## config.mk

```make
export PLATFORM = asap7
export DESIGN_NAME = cnt_burst_sched
export DESIGN_NICKNAME = d
export VERILOG_FILES = /design/src/rtl/cnt_burst_sched.sv
export SDC_FILE = /design/constraint.sdc
export NUM_CORES = 1
export LEC_CHECK = 0
export ABC_AREA = 1
export BUFFER_PORTS_ARGS = -buffer_cell BUFx2_ASAP7_75t_R
export CORE_ASPECT_RATIO = 2
export CORE_MARGIN = 1.5
export CORE_UTILIZATION = 50
export CORNER = BC
export CTS_CLUSTER_SIZE = 20
export DETAILED_ROUTE_END_ITERATION = 6
export HOLD_SLACK_MARGIN = 8.0
export PLACE_DENSITY_LB_ADDON = 0.25
export RECOVER_POWER = 100
export SLEW_MARGIN = 20
export SYNTH_ARGS = -nofsm -noshare
export SYNTH_HDL_FRONTEND = slang
export SYNTH_SLANG_ARGS = --single-unit
```

## constraint.sdc

```tcl
# times in ps, capacitances in fF
create_clock -name clka -period 365 [get_ports clka]
set_input_delay 18.25 -clock clka [delete_from_list [all_inputs] [get_ports clka]]
set_output_delay 18.25 -clock clka [all_outputs]
set_load 0.5 [all_outputs]
```

## src/rtl/cnt_burst_sched.sv

```systemverilog
// rtl/cnt_burst_sched.sv - round-robin burst scheduler for the shared counter datapath
// Grants one requester at a time, issues its burst of cnt pulses, then drains the pipeline.
module cnt_burst_sched #(
  parameter int NREQ = 4,
  parameter int W    = 8,
  parameter int LAT  = 3
) (
  input  logic              clka,
  input  logic              rstn,
  input  logic [NREQ-1:0]   req,
  input  logic [NREQ*W-1:0] len,
  input  logic              hold,
  output logic [NREQ-1:0]   gnt,
  output logic              cnt,
  output logic              busy,
  output logic [NREQ-1:0]   done,
  output logic [W-1:0]      val,
  output logic              wrap
);

  localparam int RW = (NREQ > 1) ? $clog2(NREQ) : 1;
  localparam int DW = $clog2(LAT + 1);

  typedef enum logic [1:0] {IDLE, RUN, DRAIN} state_t;

  state_t          state, state_nx;
  logic [RW-1:0]   rr, rr_nx, win, cand;
  logic            found;
  logic [W-1:0]    rem, rem_nx, val_nx, win_len;
  logic [DW-1:0]   dcnt, dcnt_nx;
  logic [NREQ-1:0] gnt_nx;
  int              idx;

  // First requesting index at or after the rr pointer, wrapping modulo NREQ.
  always_comb begin
    found = 1'b0;
    win   = '0;
    idx   = 0;
    cand  = '0;
    for (int i = 0; i < NREQ; i++) begin
      idx = int'(rr) + i;
      if (idx >= NREQ) idx = idx - NREQ;
      cand = RW'(idx);
      if (!found && req[cand]) begin
        found = 1'b1;
        win   = cand;
      end
    end
  end

  assign win_len = len[win*W +: W];

  always_ff @(posedge clka or negedge rstn) begin
    if (!rstn) begin
      state <= IDLE;
      gnt   <= '0;
      rr    <= '0;
      rem   <= '0;
      dcnt  <= '0;
      val   <= '0;
    end else begin
      state <= state_nx;
      gnt   <= gnt_nx;
      rr    <= rr_nx;
      rem   <= rem_nx;
      dcnt  <= dcnt_nx;
      val   <= val_nx;
    end
  end

  always_comb begin
    state_nx = state;
    gnt_nx   = gnt;
    rr_nx    = rr;
    rem_nx   = rem;
    dcnt_nx  = dcnt;
    val_nx   = val;
    cnt      = 1'b0;
    done     = '0;
    case (state)
      IDLE: begin
        if (found) begin
          gnt_nx = NREQ'(1) << win;
          rem_nx = win_len;
          rr_nx  = (int'(win) == NREQ - 1) ? '0 : win + 1'b1;
          if (win_len != '0) begin
            state_nx = RUN;
          end else begin
            state_nx = DRAIN;
            dcnt_nx  = '0;
          end
        end
      end
      RUN: begin
        cnt = !hold;
        if (cnt) begin
          rem_nx = rem - 1'b1;
          val_nx = val + 1'b1;
          if (rem == W'(1)) begin
            state_nx = DRAIN;
            dcnt_nx  = DW'(LAT - 1);
          end
        end
      end
      DRAIN: begin
        if (dcnt == '0) begin
          done     = gnt;
          gnt_nx   = '0;
          state_nx = IDLE;
        end else begin
          dcnt_nx = dcnt - 1'b1;
        end
      end
      default: state_nx = IDLE;
    endcase
  end

  assign busy = (state != IDLE);
  assign wrap = cnt && (&val);

endmodule

```

Word level (Yosys, flattened, before mapping)
Index checks and enable logic that the tools add are counted.
{"block": "word_totals", "ff_bits": 26, "in_bits": 39, "word_cells": 100}
{"block": "classes", "add_sub_neg": 11, "order_cmp": 8, "n_eq_ne": 10, "shift": 2, "n_mux": 40, "n_bitwise": 1, "n_reduce_logical": 22}
{"operator": "two-way mux 2 bit", "count": 17}
{"operator": "indexed part select 32 x 6 -> 8 bit", "count": 1}
{"operator": "two-way mux 4 bit", "count": 4}
{"operator": "two-way mux 8 bit", "count": 2}
{"operator": "case mux 8 bit (2 select lines)", "count": 1}
{"operator": "< comparator 2 x 3 -> 1 bit, second input constant", "count": 4}
{"operator": "inequality test 2 bit, second input constant", "count": 6}
{"operator": "case mux 2 bit (3 select lines)", "count": 2}
{"operator": "subtractor 2 x 1 -> 2 bit, second input constant", "count": 5}
{"operator": "greater-or-equal comparator 3 bit, second input constant", "count": 3}
{"operator": "two-way mux 1 bit", "count": 9}
{"operator": "adder 8 x 1 -> 8 bit, second input constant", "count": 1}
{"operator": "binary-select mux 1 bit (select 2 bit)", "count": 4}
{"operator": "== test 8 x 1 -> 1 bit, second input constant", "count": 1}
{"operator": "case mux 4 bit (2 select lines)", "count": 1}
{"operator": "AND reduction 8 bit", "count": 1}
{"operator": "nonzero test 8 bit", "count": 1}
{"operator": "subtractor 8 x 1 -> 8 bit, second input constant", "count": 1}
{"operator": "adder 2 x 2 -> 3 bit, second input constant", "count": 2}
{"operator": "AND reduction 3 bit", "count": 2}
{"operator": "AND reduction 6 bit", "count": 1}
{"operator": "nonzero test 2 bit", "count": 3}
{"operator": "== test 2 x 1 -> 1 bit, second input constant", "count": 2}
{"operator": "logical AND 1 bit", "count": 4}
{"operator": "11 further kinds", "count": 16}

Longest topological paths before layout
Gate-level depths: netlist of run 1.
{"block": "depth", "depth_word": 19, "mapped_depth": 18}

Worst setup path after synthesis of run 1
No wires, ideal clock.
{"block": "synth_timing", "path_kind": "reg2reg", "from": "reg rr[0]", "to": "reg dcnt[0]", "arrival_time_ps": 291.5, "t_required_ps": 350.0, "setup_slack_ps": 58.5, "stages_incl_launch_ff": 16, "period_less_slack_ps": 306.5, "cell_sequence": "DFFASRHQNx1 > BUFx12f > XOR2x2 > OAI21x1 > NAND2x2 > NOR2x2 > OAI21x1 > BUFx3 > NAND2x1 > AOI21x1 > NOR2x1 > NAND2x1 > NOR2x1 > AOI21x1 > OAI21x1 > NAND2x1"}
{"block": "synth_between", "elab_chain_cells": 18, "word_cells_on_any_way": 42, "classes_between": "7 x add/sub; 4 x order compare; 2 x eq/ne; 1 x shift; 20 x mux; 8 x reduce/logical"}
{"item": "from (decl)", "line_no": "27", "source": "logic [RW-1:0] rr, rr_nx, win, cand;"}
{"item": "from (signal assigned)", "line_no": "64", "source": "rr <= rr_nx;"}
{"item": "parallel branches: the longest is 17 deep, another holds adder 2 x 1 -> 3 bit"}
{"item": "AND reduction 6 bit (no line) *"}
{"item": "to (signal assigned)", "line_no": "66", "source": "dcnt <= dcnt_nx;"}
{"item": "to (decl)", "line_no": "30", "source": "logic [DW-1:0] dcnt, dcnt_nx;"}
Mark *: on every way between the ends. The select of a mux whose other input is x is not followed.
A chain may end at the register's enable or synchronous reset.

Worst setup path after layout of run 1
Ends and elaborated chain as after synthesis.

==> impl_metrics.toml, run 1 <==
[status]
status = "completed"

[sta]
fin_skew_ps = 2.44
rsz0062_at_grt = "false"
tightest_slew_ps = 87.7
hold_viol = 0
slew_violations = 0
worst_slack_ps = 16.8
tns_ps = 0
fin_crit_ps = 348
fmax_ghz = 2.87
fin_crit_sh_pct = 95.4
setup_viol = 0
maxSlewHeadroom_pct = 72.6

[floorplanning]
coreArea_um2 = 85.4
die-area_um2 = 157
die_h_um = 16.3
initial_utilization_pct = 51.8
fp.dieW_um = 9.65
num_rows = 48
ioPinCount = 58

[finish]
drive_gt1_share_pct = 22.2
post-route-util_pct = 60.9
diodes = 0
instances_no_fill = 570
mostFrequentLayoutCell = "NAND2x1"
areaGrowthSynthToFinish_pct = 17.6
ff_latch_area_um2 = 9.86
fin_nets = 514
multi_input_area_um2 = 29.7
mostFrequentLayoutCells = "NAND2x1, INVx1, BUFx2, NOR2x1, OAI21x1"
fill_cells = 519

[critical_path]
r2r_end = "dcnt[0]$_DFFE_PN0P_"
cp-end-kind = "flop"
path_max_fanout = 19
r2r-start = "rr[0]$_DFFE_PN0P_"
cp_data_arrival_time_ps = 377
cp-startpoint = "rr[0]$_DFFE_PN0P_"
worstPathRequired_ps = 394
critPathLaunchType = "flop"
r2r_cells = 17
endpoint = "dcnt[0]$_DFFE_PN0P_"
r2r_slack_ps = 17
crit_type = "flop to flop"

[logic_synthesis]
yosys.area.top_type = "DFFASRHQNx1"
synth_area_leaders = "DFFASRHQNx1, NAND2x1, OAI21x1, NOR2x1, AOI21x1"
synth_top_area_share_pct = 22.3
synth-adder-area-share_pct = 0
synthXorXnorAreaFrac_pct = 5.44
synth_area_um2 = 44.2
ys_seq_elements = 26
synth_comb_area_leader = "simple AND/OR/NAND/NOR gates"
yosys.area_share.simple_pct = 32.8
syn_inst = 392
ys_seq_area_share_pct = 22.3
synth_compound_area_share_pct = 29.0
yosys_warnings = 1
syn_area_per_cell_um2 = 0.113
synth.distinct_cells = 31

[route]
vias = 3400
drt_first_pass_iters = 2
routed_wl_um = 934
post_drt_wl_per_cell_um = 1.64
ant_nets = 0
vias_per_cell = 5.96
route.detailed.drc = 0
initialDrtViolationCount = 31

[hold_path]
hp-class = "input port to asynchronous set/reset pin"

[clock_tree]
post_cts_resized = 0
root_buffer = "BUFx4"
clk_pin_slew_ps = 22
cts_tree = "done"
htreeDepth = 1
cts_made_buffers = 3
cts.sinks = 26
clk_latency_ps = 42
cts_buffer_depth = 2

[global_routing]
grt_pass1_vias = 3432
track_usage_pct = 7.63
grt_pass1_wl_mm = 1.56
grt_overflow_total = 0
grt_max_degree = 27

[job]
drv_cap = 0

[placement]
pre_cts_ws_ps = 28.6
hpwl_um = 814
gp_congestion = 0.529
place_inst = 564
io_buffers = 57
## stage by stage
step,area (µm²),hold slack (ps)
5_1_grt,52.0,9.17
6_report,52.0,7.63
2_1_floorplan,45.3,1.35
3_5_place_dp,51.6,32.0
3_3_place_gp,51.6,31.8
4_1_cts,52.1,8.54
## critical path, stage by stage, from the launching register on
cell	delay (ps)
DFFASRHQNx1	45
BUFx6f	24
INVx8	13
NAND2x1	13
NAND2x1	11
NAND2x1	16
NAND2x2	19
NOR2x2	15
NAND2x1	18
NAND2x2	13
NOR2x2	34
AOI21x1	21
NOR2x1	15
NAND2x1	11
NOR2x1	11
AOI21x1	17
OAI21x1	10
NAND2x1	11
## registers in the layout (all words and copies together) (netlist names)
name	count
rr	2
rem	8
state	2
dcnt	2
val	8
gnt	4
## repair_timing
item	CTS	global route
endpoints found under the setup margin	0	0
setup buffers	0	0
endpoints found under the hold margin	26	0
hold buffers	2	0
## routing by layer
metal	wire, µm	GRT usage, %	share of wire [%]	vias up
M7	0	0	0	-
M6	0	0	0	0
M5	34	2.48	3.6	0
M4	54	1.52	5.8	31
M3	555	18.6	59	132
M2	289	13.7	31	1863
M1	-	-	-	1374
## cell usage after synthesis, drive strengths merged
cell type  instances
XOR2              14
AND3               8
AOI22              1
OA21               4
DFFASRHQN         26
AND4               1
AND5               1
OAI21             47
AO221              1
AO21              20
NOR2              59
NAND3              4
AO32               3
OR2                1
NAND2             76
TIEHI              1
AND2               7
INV               64
BUF               14
XNOR2              1
AOI21             39
## how the worst min path moves through the flow
stage | startpoint | to | slack [ps] | cells past startpoint
floorplan | rstn | dcnt[0]$_DFFE_PN0P_ | 1 | 0
global placement | rstn | rem[3]$_DFFE_PN0P_ | 32 | 1
detailed placement | rstn | rem[6]$_DFFE_PN0P_ | 32 | 1
CTS | rstn | rem[6]$_DFFE_PN0P_ | 9 | 3
global route | rstn | rem[6]$_DFFE_PN0P_ | 9 | 3
finish | rstn | rem[6]$_DFFE_PN0P_ | 8 | 3
## cell type report
class                   instances  area share (%)
clock inverters                 1           0.140
inverters                      64            5.60
repair buffers                 67            10.1
multi-input cells             287            57.0
clock buffers                   3           0.588
tie cells                      26            2.19
flip-flops and latches         26            18.9
well taps                      96            5.38
## cell families (layout without fill, tap and decap cells)
| kind of cell | count (synthesis) | after routing |
|---|---|---|
| AOI/OAI and AO/OA | 115 | 115 |
| other | 1 | 26 |
| buffers and inverters | 78 | 135 |
| and+or+nand+nor | 157 | 157 |
| xor gates and xnor gates | 15 | 15 |
| DFF | 26 | 26 |
Power of run 1 is not shown: default switching activity piles up to over one toggle a cycle in this logic, so the estimate is an artifact.
==> run 2: changes to the inputs <==
ABC_AREA = unset   (was 1)
==> impl_metrics.toml, run 2 <==
[status]
status = "completed"

[clock_tree]
clk_latency_ps = 38
post_cts_resized = 0
root_buffer = "BUFx2"
cts_made_buffers = 3
cts_setup_buffers = 0
cts.sinks = 26
cts_buffer_depth = 2
htreeDepth = 1
cts_tree = "done"
ctsHoldBuffers = 2
clk_pin_slew_ps = 33

[logic_synthesis]
ys_top_cells_by_count = "AND3x1, DFFASRHQNx1, INVx1, AO21x1, AND2x2"
synth.distinct_cells = 30
synth_top_area_share_pct = 35.3
synth_area_leaders = "DFFASRHQNx1, AND3x1, AO21x1, AND2x2, OR4x1"
ys_seq_elements = 26
synth_ff_type = "DFFASRHQNx1"
yosys_warnings = 1
yosysMostFrequentCell = "AND3x1"
syn_area_per_cell_um2 = 0.125
ys_seq_area_share_pct = 35.3
synth_area_um2 = 27.9
async_flop_share_pct = 100
syn_inst = 223
yosys.area.top_type = "DFFASRHQNx1"

[critical_path]
r2r_end = "dcnt[0]$_DFFE_PN0P_"
r2r-start = "rr[1]$_DFFE_PN0P_"
cp_data_arrival_time_ps = 295
cpMostUsedCell = "OR3x1"
cp_slowest_cell = "DFFASRHQNx1"
r2r_slack_ps = 76
cp-startpoint = "state[1]$_DFFE_PN0P_"
worst_path_largest_cell_delay_ps = 70
path_max_fanout = 11
critPathLaunchType = "flop"
endpoint = "wrap"
worstPathRequired_ps = 347
cp-end-kind = "output port"
cp_cell_sequence = "INVx1 -> OR3x1 -> OR3x1 -> OR2x2 -> OR3x1 -> OR3x1 -> NOR2x1 -> BUFx2"
r2r_cells = 8
crit_type = "flop to output port"

[finish]
fin_nets = 341
mostFrequentLayoutCells = "BUFx2, AND3x1, DFFASRHQNx1, TIEHIx1, INVx1"
diodes = 0
areaGrowthSynthToFinish_pct = 24.7
fill_cells = 335
mostFrequentLayoutCell = "BUFx2"
drive_gt1_share_pct = 35.2
largestRegisters = "rem x8, val x8, gnt x4"

[job]
drv_cap = 0

[floorplanning]
ioPinCount = 58
num_rows = 38
initial_utilization_pct = 52.0
coreArea_um2 = 53.7
fp.dieW_um = 8.29
die-area_um2 = 112
die_h_um = 13.6

[route]
drt_first_pass_iters = 4
vias_per_cell = 6.21
post_drt_wl_per_cell_um = 1.73
vias = 2341
routed_wl_um = 653
ant_nets = 0
route.detailed.drc = 0
initialDrtViolationCount = 64

[sta]
slew_violations = 0
fin_crit_sh_pct = 85.8
fin_skew_ps = 3.51
fmax_ghz = 3.19
maxSlewHeadroom_pct = 70.3
hold_viol = 0
fin_crit_ps = 313
setup_viol = 0
rsz0062_at_grt = "false"
tightest_slew_ps = 95.1
worst_slack_ps = 51.6
tns_ps = 0

[global_routing]
track_usage_pct = 6.96
grt_max_degree = 27
grt_pass1_wl_mm = 1.02
grt_overflow_total = 0
grt_pass1_vias = 2247

[power_and_ir_drop]
internal_power_w = 0.000463
cellPowerDensity_nw_per_um2 = 23100
p_sw_share_pct = 42.4
switching_power_w = 0.000341
p_comb_share_pct = 63.1
leakage_nw = 17.9
pwr-share-clk_pct = 5.8
irDropWorstVdd_uv = 9100
seqPwrFrac_pct = 31.0

[hold_path]
hp-start = "req[3]"
hp-class = "input port to flop"

[placement]
gp_congestion = 0.549
hpwl_um = 537
io_buffers = 57
pre_cts_ws_ps = 82.3
[run 2: cell types whose count changed in the layout (fill, tap and decap cells not counted), sizes merged, moves of 4 or more]
cell / before / now
INV: 65 / 25
OA21: 4 / 9
XOR2: 14 / 1
OAI21: 47 / 3
OR4: 0 / 11
OR3: 0 / 6
XNOR2: 1 / 7
OR2: 1 / 5
AOI21: 39 / 6
AND2: 7 / 14
NAND2: 76 / 5
NOR2: 59 / 11
AND3: 8 / 46
BUF: 70 / 64
[run 2: critical path, delay by kind of cell, from the launching register on]
kind	cells	cell delay [ps]
buffers and inverters	2	36
DFF	1	70
and+or+nand+nor	6	149
[run 2: area by class of cell]
cell class | instances | area (µm²) | area share [%]
Timing Repair Buffer | 61 | 4.46 | 12.8
Clock inverter | 1 | 0.0729 | 0.209
Tap cell | 76 | 2.22 | 6.36
Multi-Input combinational cell | 160 | 15.8 | 45.4
Clock buffer | 3 | 0.219 | 0.628
Inverter | 24 | 1.05 | 3.01
Tie cell | 26 | 1.14 | 3.26
Sequential cell | 26 | 9.86 | 28.3
[run 2: routing by layer]
metal | wire [µm] | track usage (%)
M5 | 49 | 2.93
M6 | 0 | 0
M4 | 49 | 1.80
M3 | 378 | 17.0
M2 | 175 | 11.5
M7 | 0 | 0
[run 2: stage by stage]
stage	util [%]	hold slack (ps)	instances	cell area [µm²]	power (W)
floorplan	-	1.35	248	29.0	0.000692
global placement	63.9	33.3	370	34.3	0.000753
detailed placement	63.9	33.2	370	34.3	0.000757
CTS	64.7	9.05	376	34.8	0.000804
global route	64.8	12.2	377	34.8	0.000834
finish	64.8	12.2	377	34.8	0.000804
[run 2: logic make-up after synthesis]
| family | after synthesis | share of synthesized area, % |
|---|---|---|
| and+or+nand+nor | 101 | 32.6 |
| AOI/OAI and AO/OA | 51 | 19.5 |
| buffers and inverters | 36 | 7.88 |
| DFF | 26 | 35.3 |
| xor gates and xnor gates | 8 | 4.59 |
| other | 1 | 0.157 |
[run 2: worst min-delay path by stage]
stage | endpoint | slack (ps) | cells past startpoint
floorplan | dcnt[0]$_DFFE_PN0P_ | 1 | 0
global placement | rem[4]$_DFFE_PN0P_ | 33 | 1
detailed placement | rem[4]$_DFFE_PN0P_ | 33 | 1
CTS | rem[4]$_DFFE_PN0P_ | 9 | 3
global route | rr[0]$_DFFE_PN0P_ | 12 | 4
finish | rr[0]$_DFFE_PN0P_ | 12 | 4
[run 2: power by group through the flow]
stage / combinational [W] / sequential (W) / clock [W]
finish: 0.000508 / 0.000250 / 0.0000470
global route: 0.000530 / 0.000253 / 0.0000503
CTS: 0.000507 / 0.000249 / 0.0000478
detailed placement: 0.000504 / 0.000253 / 0
global placement: 0.000501 / 0.000252 / 0
floorplan: 0.000461 / 0.000231 / 0
Power figures use the tool's default switching activity.
